===== src/rtl/lfsr_rng_arbiter.sv =====
// ============================================================================
// Module   : lfsr_rng_arbiter
// Purpose  : Shared 32-bit LFSR random-number server with round-robin grants,
//            run-time reseed, warm-up phase and all-zero-seed protection.
//            Optional macro LFSR_RNG_FREERUN_EN: LFSR free-runs while serving.
// Revision : 1.0 - initial release
// ============================================================================
`default_nettype none

module lfsr_rng_arbiter #(
  parameter int          NUM_REQ       = 4,
  parameter int          WARMUP_CYCLES = 8,
  parameter logic [31:0] RESET_SEED    = 32'h00BD_F3A0
) (
  input  logic               clk_i,
  input  logic               reset_i,
  input  logic [NUM_REQ-1:0] req_i,
  output logic [NUM_REQ-1:0] gnt_o,
  output logic [31:0]        rnd_o,
  output logic               rnd_valid_o,
  input  logic               seed_we_i,
  input  logic [31:0]        seed_i,
  output logic               busy_o
);

  localparam int         PTR_W    = (NUM_REQ > 1) ? $clog2(NUM_REQ) : 1;
  localparam logic [7:0] c_warmup = 8'(WARMUP_CYCLES);

`ifdef LFSR_RNG_FREERUN_EN
  localparam logic c_freerun = 1'b1;
`else
  localparam logic c_freerun = 1'b0;
`endif

  typedef enum logic [0:0] {
    SERVE  = 1'b0,
    WARMUP = 1'b1
  } state_t;

  state_t             r_state;
  state_t             w_state_nxt;
  logic [31:0]        r_lfsr;
  logic [31:0]        w_lfsr_nxt;
  logic [31:0]        w_lfsr_step;
  logic [7:0]         r_cnt;
  logic [7:0]         w_cnt_nxt;
  logic [PTR_W-1:0]   r_ptr;
  logic [PTR_W-1:0]   w_ptr_nxt;
  logic [PTR_W-1:0]   w_win;
  logic [PTR_W:0]     w_idx;
  logic               w_found;
  logic               w_grant;
  logic [NUM_REQ-1:0] w_onehot;

  function automatic logic [31:0] lfsr_step(input logic [31:0] s);
    return {s[30:0], s[27] ^ s[23] ^ s[19] ^ s[18] ^ s[15] ^ s[11] ^ s[7] ^ s[4] ^ s[1]};
  endfunction

  assign w_lfsr_step = lfsr_step(r_lfsr);

  // Round-robin search: first set request at or above the pointer, wrapping.
  always_comb begin
    w_win   = '0;
    w_found = 1'b0;
    w_idx   = '0;
    for (int i = 0; i < NUM_REQ; i++) begin
      w_idx = {1'b0, r_ptr} + (PTR_W+1)'(i);
      if (w_idx >= (PTR_W+1)'(NUM_REQ)) begin
        w_idx = w_idx - (PTR_W+1)'(NUM_REQ);
      end
      if (!w_found && req_i[w_idx[PTR_W-1:0]]) begin
        w_found = 1'b1;
        w_win   = w_idx[PTR_W-1:0];
      end
    end
  end

  always_comb begin
    w_onehot        = '0;
    w_onehot[w_win] = 1'b1;
  end

  // Next-state logic; a reseed overrides any grant in the same cycle.
  always_comb begin
    w_state_nxt = r_state;
    w_lfsr_nxt  = r_lfsr;
    w_cnt_nxt   = r_cnt;
    w_ptr_nxt   = r_ptr;
    w_grant     = 1'b0;
    if (seed_we_i) begin
      w_lfsr_nxt = (seed_i == 32'd0) ? RESET_SEED : seed_i;
      if (WARMUP_CYCLES == 0) begin
        w_state_nxt = SERVE;
      end else begin
        w_state_nxt = WARMUP;
        w_cnt_nxt   = c_warmup;
      end
    end else begin
      case (r_state)
        SERVE: begin
          if (w_found) begin
            w_grant    = 1'b1;
            w_lfsr_nxt = w_lfsr_step;
            w_ptr_nxt  = (w_win == PTR_W'(NUM_REQ - 1)) ? '0 : w_win + PTR_W'(1);
          end else if (c_freerun) begin
            w_lfsr_nxt = w_lfsr_step;
          end
        end
        WARMUP: begin
          w_lfsr_nxt = w_lfsr_step;
          w_cnt_nxt  = r_cnt - 8'd1;
          if (r_cnt <= 8'd1) begin
            w_state_nxt = SERVE;
          end
        end
        default: w_state_nxt = SERVE;
      endcase
    end
  end

  always_ff @(posedge clk_i) begin
    if (reset_i) begin
      r_state     <= SERVE;
      r_lfsr      <= RESET_SEED;
      r_cnt       <= '0;
      r_ptr       <= '0;
      gnt_o       <= '0;
      rnd_o       <= '0;
      rnd_valid_o <= 1'b0;
      busy_o      <= 1'b0;
    end else begin
      r_state     <= w_state_nxt;
      r_lfsr      <= w_lfsr_nxt;
      r_cnt       <= w_cnt_nxt;
      r_ptr       <= w_ptr_nxt;
      gnt_o       <= w_grant ? w_onehot : '0;
      rnd_valid_o <= w_grant;
      busy_o      <= (w_state_nxt == WARMUP);
      if (w_grant) begin
        rnd_o <= r_lfsr;
      end
    end
  end

endmodule

`default_nettype wire


===== config.mk =====
export PLATFORM = ihp-sg13g2
export DESIGN_NAME = lfsr_rng_arbiter
export DESIGN_NICKNAME = d
export VERILOG_FILES = /design/src/rtl/lfsr_rng_arbiter.sv
export SDC_FILE = /design/constraint.sdc
export NUM_CORES = 1
export LEC_CHECK = 0
export BUFFER_PORTS_ARGS = -buffer_cell sg13g2_buf_2
export CELL_PAD_IN_SITES_DETAIL_PLACEMENT = 1
export CELL_PAD_IN_SITES_GLOBAL_PLACEMENT = 1
export CORE_MARGIN = 20
export CORE_UTILIZATION = 48
export DETAILED_ROUTE_END_ITERATION = 12
export PLACE_DENSITY = 0.91
export SLEW_MARGIN = 20
export SYNTH_ARGS = -nofsm -noshare
export SYNTH_HDL_FRONTEND = slang
export SYNTH_SLANG_ARGS = --single-unit
export TNS_END_PERCENT = 100

===== constraint.sdc =====
create_clock -name clk_i -period 2.3 [get_ports clk_i]
set_input_delay 0.23 -clock clk_i [delete_from_list [all_inputs] [get_ports clk_i]]
set_output_delay 0.23 -clock clk_i [all_outputs]
set_load 0.03 [all_outputs]

==> summary.txt, run 1 <==
status: complete, but fails checks
failing checks: max-fanout violations
Leak: 309 nW
gp weighted congestion: 0.515
clk sinks: 80
drt first pass iters: 4
Cell Count Post-Placement: 589
port bufs: 76
Worst-path clk slew: 0.03 ns
xor/xnor cell area share of the yosys netlist: 2.90%
worst path bufs/invs: 2
WL Metal4: 478 um
largest net degree at the start of global routing: 17
Synth Cell Area: 7010 um2
Vias: 3467
CTS Buf Count: 17
clock root buffer: buf_4
Finished Layout Cells: 606
Hold WS: 0.0919 ns
Max Cap Viol: 0
max-fanout violation count: 1
CTS tree: built
syn avg cell area: 16.6 um2
Clock Latency Late Sink: 0.33 ns
P&R area growth vs syn: 24.1%
CTS max path bufs: 2
postcts setup bufs: 0
slowest cell delay on critical path: 0.32 ns
fraction of layout cells with a size suffix above 1: 15.5%
Worst VDD drop: 8.41 mV
Final nets: 647
Post-synth top flop: dfrbpq_1
Slew headroom: 84.0%
worst hold path endpoint: rnd_o[29]$_SDFFE_PP0P_
die height: 161 um
pwr dens: 366 nW/um2
crit path cell chain: nor2_1 -> nor2b_1 -> buf_1 -> buf_1 -> nand2_1 -> a21oi_1
Rows: 31
simple-gate portion of the synthesized area: 20.5%
reg2reg end: rnd_o[18]$_SDFFE_PP0P_
post-route core utilization: 61.6%
WL Metal3: 6630 um
cts hold-fix bufs: 0
Vias/cell: 5.72
YS warnings: 1
Initial Util: 49.6%
Post-DP HPWL: 12600 um
most frequent CP cell: buf_1
post-synthesis compound-gate area fraction: 15.9%
Tmin final: 1.48 ns
first-pass GRT wire length: 25200 um
hold path startpoint: reset_i
Seq/Total Area, Yosys: 55.9%
Unique masters post-synth: 25
GR Overflow Total: 0
Ports: 77
RSZ-0062 raised after global routing: no
final setup fails: 0
DRT iter0 DRCs: 184
post_cts resized: 0
# DRC: 0
gr usage total: 8.58%
tap cells: 0
ANT nets after route: 0
Slew Viols, Final: 0
pre-CTS setup slack: 0.645 ns
Final Skew: 0.00269 ns
crit start category: register
mux contribution to synthesized area: 0%
initial antenna violation count: 0
crit-path leading delay family: simple AND/OR/NAND/NOR gates
final worst setup slack: 0.817 ns
Worst R2R Setup Slack: 0.82 ns
FF+latch count, synth: 80
number of global-route vias before repair: 3790
Final Hold Viols: 0
n_diodes: 0
CTS H-tree depth: 4
Final Cycle Share: 64.5%
overall power: 3.18 mW
Worst Hold Path Cells: 2
Least-Margin Pin Slew: 0.400 ns
WP data arrival: 1.68 ns
Fin Setup TNS: 0 ns
r2r startpoint: r_state$_SDFF_PP0_
Reg2Reg Depth: 6
hold crit path type: in -> reg
detail-routed net length per standard cell: 26.2 um
crit-path max FO: 8
largest family of logic cells by synthesized area: simple AND/OR/NAND/NOR gates
slowest cell on the critical path: nor2b_1
final instance area: 8690 um2
crit path kind: reg -> reg
routed wire length: 15900 um
cells after synthesis: 421
core area: 14100 um2
Die ar.: 25900 um2
Die X: 161 um
maximum clock rate: 0.674 GHz
wl on Metal2: 8770 um
crit path capture type: register
placed cell areas: 8300 um2
Worst EP required: 2.50 ns
[worst max path at each step]
stage                             from                      end  slack (ns)  cells past startpoint
floorplan                   seed_i[20]  r_lfsr[14]$_SDFFE_PP1P_        1.19                      6
global placement            seed_i[28]  r_lfsr[23]$_SDFFE_PP1P_        0.68                      7
detailed placement          seed_i[28]  r_lfsr[19]$_SDFFE_PP1P_        0.65                      7
CTS                 r_state$_SDFF_PP0_    rnd_o[9]$_SDFFE_PP0P_        0.81                      6
global route        r_state$_SDFF_PP0_   rnd_o[18]$_SDFFE_PP0P_        0.67                      6
finish              r_state$_SDFF_PP0_   rnd_o[18]$_SDFFE_PP0P_        0.82                      6
[cells in the mapped netlist, types with 2 or more instances]
cell type	instances	area, um2
a21o_1	2	25.4
a21oi_1	55	499
a221oi_1	18	261
and2_1	2	18.1
buf_1	17	123
buf_2	12	109
buf_4	3	43.5
dfrbpq_1	80	3920
inv_1	5	27.2
nand2_1	67	486
nand2b_1	3	27.2
nand4_1	2	21.8
nor2_1	43	312
nor2b_1	23	209
nor3_1	21	191
nor4_1	11	120
o21ai_1	35	318
or2_1	3	27.2
xnor2_1	10	145
xor2_1	4	58.1
[where the power goes]
group / switching, mW / internal [mW] / total, mW
clock: 0.348 / 0.524 / 0.872
combinational: 0.192 / 0.116 / 0.307
sequential: 0.0393 / 1.96 / 2.00
[final cells by class]
type	instances	area [um2]
clock buffer	17	392
fill	1008	5420
inverter	5	27.2
multi-input combinational	302	2750
sequential	80	3920
tie	80	581
timing repair buffer	122	1020
[kinds of logic (layout without fill, tap and decap cells)]
kind of cell | Yosys count | in the layout
xor gates and xnor gates | 14 | 14
AOI/OAI and AO/OA | 111 | 111
and+or+nand+nor | 177 | 177
buffers and inverters | 38 | 144
other | 1 | 80
DFF | 80 | 80
[metal layers]
layer,GRT usage (%),part of all wire [%],vias to the layer above
Metal1,-,-,1804
Metal2,22.7,55,1581
Metal3,12.7,42,82
Metal4,0.176,3.0,0
Metal5,0,0,-
[registers in the layout, indices dropped and copies added, names as in the netlist]
name / count
r_state: 1
gnt_o: 4
rnd_o: 32
r_lfsr: 32
r_cnt: 8
r_ptr: 2
rnd_valid_o: 1
[cells in the final DEF, fill, tap and decap left out, types with 3 or more instances in the layout]
cell type  Yosys  routed
nor3_1        21      21
a21oi_1       55      55
or2_1          3       3
nor2_1        43      43
nand2_1       67      67
o21ai_1       35      35
xor2_1         4       4
a221oi_1      18      18
buf_1         17      46
tiehi          1      80
buf_8          1      16
nor2b_1       23      23
nand2b_1       3       3
xnor2_1       10      10
nor4_1        11      11
dfrbpq_1      80      80
buf_2         12      76
inv_1          5       5
(Power assumes the default switching activity.)
==> run 2: changes to the inputs <==
CORE_UTILIZATION = 40   (was 48)
PLACE_DENSITY = 0.81   (was 0.91)
clock period = 1.2 ns   (was 2.3 ns; I/O delays follow)
==> run 2 against run 1 <==
Against the previous run: the flow still finishes with violations (max-fanout violations); power rose by 93%; final cell count rose by 2.1%; first-iteration DRC count fell by 24%; flip-flop and latch count did not move; die area rose by 15%; clock skew fell by 0.00067 ns; clock-buffer cell count did not move; largest cell class unchanged; largest power group unchanged.
==> summary.txt, run 2 (same netlist as run 1, synthesis figures left out) <==
final worst setup slack: 0.0636 ns
Leak: 483 nW
tap cells: 0
P&R area growth vs syn: 28.3%
crit start category: input pin
maximum clock rate: 0.880 GHz
Worst VDD drop: 5.55 mV
die height: 172 um
# DRC: 0
CTS Buf Count: 17
Final Cycle Share: 94.7%
Worst-path clk slew: 0.03 ns
WP data arrival: 1.34 ns
crit path kind: in -> reg
CTS H-tree depth: 4
Final Skew: 0.00202 ns
Vias: 3536
first-pass GRT wire length: 24800 um
Least-Margin Pin Slew: 0.295 ns
clock root buffer: buf_4
final instance area: 8990 um2
detail-routed net length per standard cell: 25.9 um
initial antenna violation count: 0
n_diodes: 0
max-fanout violation count: 1
Slew headroom: 88.2%
number of global-route vias before repair: 3744
largest net degree at the start of global routing: 17
failing checks: max-fanout violations
CTS tree: built
Worst Hold Path Cells: 3
Vias/cell: 5.71
hold crit path type: in -> reg
ANT nets after route: 0
core area: 17000 um2
Die ar.: 29700 um2
Die X: 172 um
crit-path max FO: 4
Rows: 34
CTS max path bufs: 2
Ports: 77
routed wire length: 16000 um
DRT iter0 DRCs: 140
fill count: 1195
Post-DP HPWL: 13100 um
most frequent cells in the layout: buf_2, dfrbpq_1, tiehi
Max Cap Viol: 0
port bufs: 76
GR Overflow Total: 0
Slew Viols, Final: 0
fraction of layout cells with a size suffix above 1: 18.7%
Tmin final: 1.14 ns
placed cell areas: 8530 um2
Final Hold Viols: 0
Worst EP required: 1.40 ns
crit path capture type: register
gp weighted congestion: 0.517
Reg2Reg Depth: 6
RSZ-0062 raised after global routing: no
pre-CTS setup slack: -0.0931 ns
final setup fails: 0
most common cell after layout, fill and taps aside: buf_2
top flop regs: r_lfsr: 32 flops, rnd_o: 32 flops, r_cnt: 8 flops
pwr dens: 683 nW/um2
status: complete, but fails checks
Final nets: 660
clk sinks: 80
Clock Latency Late Sink: 0.33 ns
drt first pass iters: 4
gr usage total: 7.44%
Initial Util: 41.3%
-- run 2: layer usage --
| layer | up-vias | global-route usage, % | routed length, um | share of wire (%) |
|---|---|---|---|---|
| Metal4 | 4 | 0.140 | 631 | 3.9 |
| Metal3 | 95 | 11.3 | 6660 | 42 |
| Metal1 | 1831 | - | - | - |
| Metal2 | 1606 | 19.2 | 8720 | 54 |
| Metal5 | - | 0 | 18 | 0.11 |
-- run 2: power breakdown --
part,internal [mW],switching (mW)
combinational,0.264,0.376
sequential,3.76,0.0741
clock,1.00,0.665
total,5.03,1.11
-- run 2: what timing repair did --
item                                    4_1_cts  5_1_grt
hold buffers                                  3        0
hold endpoints to repair                      4        0
setup buffers                                 0        0
resized for setup                             1        4
pin swaps                                     0        2
endpoints found under the setup margin       10       19
-- run 2: through the flow --
step           cells  power [mW]  hold WS [ns]  utilization (%)  setup TNS, ns
2_1_floorplan    500        4.23         0.267                -              0
3_3_place_gp     599        4.47         0.285             50.3         -0.206
3_5_place_dp     599        4.50         0.295             50.3          -1.41
4_1_cts          619        6.19      0.000298             52.9              0
5_1_grt          619        6.36       0.00550             53.0              0
6_report         619        6.14        0.0152             53.0              0
-- run 2: layout make-up --
class                   count  area, um2  share of cell area [%]
repair buffers            135       1300                    14.5
inverters                   5       27.2                   0.303
tie cells                  80        581                    6.46
clock buffers              17        392                    4.36
multi-input cells         302       2770                    30.8
flip-flops and latches     80       3920                    43.6
-- run 2: final timing paths --
check                              start                      end  slack, ns
setup reg to reg      r_state$_SDFF_PP0_    r_cnt[6]$_SDFFE_PP0P_       0.13
hold reg to reg   rnd_o[26]$_SDFFE_PP0P_   rnd_o[26]$_SDFFE_PP0P_       0.30
hold / removal                seed_i[15]  r_lfsr[15]$_SDFFE_PP1P_       0.02
setup / recovery              seed_i[20]  r_lfsr[21]$_SDFFE_PP1P_       0.06
-- run 2: worst max-delay path, stage by stage --
cell and delay, ns:
dlygate4sd3_1 0.36, buf_2 0.09, nor4_2 0.15, nand4_1 0.11, o21ai_1 0.12, buf_2 0.13, buf_1 0.10, nor2_1 0.05
o21ai_1 0.10
==> run 3: changes to the inputs <==
ABC_AREA = 1   (was default)
==> run 3 against run 2 <==
Against the previous run: the run ends with max-fanout violations, negative setup slack unresolved; utilization up 1.6 points; power up 16%; routed wire length rose by 9.4%; combinational power grew 120%; flip-flop and latch count unchanged; non-clock buffer count increased by 30; clock power hardly changed; clock skew rose by 0.0012 ns; cell area increased by 9.5%; die area up 5.1%; worst setup slack lost 0.11 ns; critical path type is now reg -> reg; largest cell class unchanged; highest routed layer is now Metal4.
==> summary.txt, run 3 <==
Ports: 77
pre-CTS setup slack: -0.102 ns
RSZ-0062 raised after global routing: yes
Leak: 490 nW
top flop regs: r_lfsr: 32 flops, rnd_o: 32 flops, r_cnt: 8 flops
Worst EP required: 1.41 ns
Die X: 177 um
gr usage total: 7.55%
Vias/cell: 5.42
tap cells: 0
ANT nets after route: 0
top post-synthesis cells by area: dfrbpq_1, a21oi_1, o21ai_1
hold crit path type: in -> reg
Max Cap Viol: 0
CTS tree: built
Cell Count Post-Placement: 674
post-route core utilization: 54.6%
final setup fails: 8
placed cell areas: 8980 um2
status: complete, but fails checks
CTS H-tree depth: 4
initial antenna violation count: 0
Final Hold Viols: 0
Least-Margin Pin Slew: 0.271 ns
P&R area growth vs syn: 31.7%
crit path capture type: register
crit start category: register
CTS max path bufs: 2
final worst setup slack: -0.0461 ns
syn avg cell area: 15.4 um2
routed wire length: 17500 um
cells after synthesis: 486
largest area contributor in the netlist: dfrbpq_1
Seq/Total Area, Yosys: 52.5%
die height: 177 um
YS warnings: 1
n_diodes: 0
Worst VDD drop: 7.31 mV
maximum clock rate: 0.803 GHz
failing checks: max-fanout violations, negative setup slack
Final nets: 758
Die ar.: 31200 um2
most frequent cells in the layout: a21oi_1, buf_2, tiehi
most common cell after layout, fill and taps aside: a21oi_1
count leader, synth: a21oi_1
Hold WS: 0.0150 ns
DRT iter0 DRCs: 200
Final Skew: 0.00320 ns
number of global-route vias before repair: 4126
Slew Viols, Final: 0
port bufs: 76
clock root buffer: buf_4
Clock Latency Late Sink: 0.33 ns
core area: 18000 um2
Tmin final: 1.25 ns
Slew headroom: 89.2%
Synth Cell Area: 7470 um2
CTS Buf Count: 17
GR Overflow Total: 0
# DRC: 0
Rows: 35
first-pass GRT wire length: 26900 um
Initial Util: 41.4%
fraction of layout cells with a size suffix above 1: 21.5%
Final Cycle Share: 104%
Finished Layout Cells: 717
drt first pass iters: 4
largest net degree at the start of global routing: 17
FF+latch count, synth: 80
gp weighted congestion: 0.522
detail-routed net length per standard cell: 24.5 um
Worst-path clk slew: 0.04 ns
pwr dens: 725 nW/um2
Post-DP HPWL: 13800 um
crit path kind: reg -> reg
Yosys top cell area share: 52.5%
Unique masters post-synth: 26
max-fanout violation count: 1
clk sinks: 80
final instance area: 9840 um2
WP data arrival: 1.46 ns
crit-path max FO: 7
Vias: 3884
Commonest cells post-synth: a21oi_1, dfrbpq_1, o21ai_1
Post-synth top flop: dfrbpq_1
run 3: cell count changes in the layout (fill, tap and decap cells not counted), sizes merged, moves of 18 or more:
cell / previous run / this run
nand2: 68 / 39
a21oi: 55 / 102
buf: 149 / 177
a221oi: 18 / 0
inv: 5 / 53
o21ai: 35 / 67
run 3: kinds of logic (layout without fill, tap and decap cells):
| kind of cell | after synthesis | count (layout) | share of synthesized area, % |
|---|---|---|---|
| flip-flops | 80 | 80 | 52.5 |
| other | 1 | 80 | 0.0972 |
| buffers and inverters | 83 | 235 | 8.82 |
| AND/OR/NAND/NOR | 142 | 142 | 16.0 |
| AO/OA/AOI/OAI | 169 | 169 | 20.5 |
| XOR/XNOR | 11 | 11 | 2.14 |
run 3: critical path, cell delays in order (launching register included):
cell and delay (ns):
dfrbpq_2 0.24, buf_8 0.10, xnor2_1 0.12, buf_1 0.12
nor2_2 0.05, o21ai_1 0.09, nand3_1 0.13, buf_4 0.12
nor2_2 0.06, nor2b_1 0.04, a21oi_1 0.06
run 3: area by class of cell:
type,count,area (um2)
Multi-Input combinational cell,322,2960
Timing Repair Buffer,165,1690
Tie cell,80,581
Inverter,53,299
Clock buffer,17,392
Sequential cell,80,3920
Fill cell,1294,8200
run 3: power breakdown:
group	switching, mW	internal [mW]	total (mW)
Sequential	0.124	3.90	4.03
Clock	0.685	1.00	1.69
Combinational	0.821	0.599	1.42
run 3: what timing repair did:
item / in CTS / in global routing
pin swaps: 2 / 12
setup endpoints to repair: 49 / 67
setup buffers: 5 / 17
resized for setup: 6 / 36
hold buffers: 3 / 2
endpoints found under the hold margin: 5 / 2
run 3: worst paths after layout:
path	endpoint	slack [ns]	startpoint	depth (start not counted)
worst max-delay path	r_ptr[1]$_SDFFE_PP0P_	-0.05	r_ptr[0]$_SDFFE_PP0P_	10
worst min-delay path	r_lfsr[6]$_SDFFE_PP0P_	0.01	seed_i[6]	3
worst max register to register	r_ptr[1]$_SDFFE_PP0P_	-0.05	r_ptr[0]$_SDFFE_PP0P_	10
worst min register to register	rnd_o[21]$_SDFFE_PP0P_	0.29	rnd_o[21]$_SDFFE_PP0P_	2
run 3: stage by stage:
stage	total power, mW	TNS, ns
final	7.14	-0.207
after global placement	5.16	-0.0883
after global routing	7.44	-3.67
after CTS	6.96	-0.0175
after floorplan	4.80	0
after detailed placement	5.22	-1.31
run 3: routing by layer:
| metal | up-vias | global-route usage [%] | part of all wire [%] | wire length (um) |
|---|---|---|---|---|
| Metal3 | 64 | 11.1 | 41 | 7240 |
| Metal2 | 1764 | 20.2 | 56 | 9870 |
| Metal1 | 2056 | - | - | - |
| Metal5 | - | 0 | 0 | 0 |
| Metal4 | 0 | 0 | 2.4 | 426 |
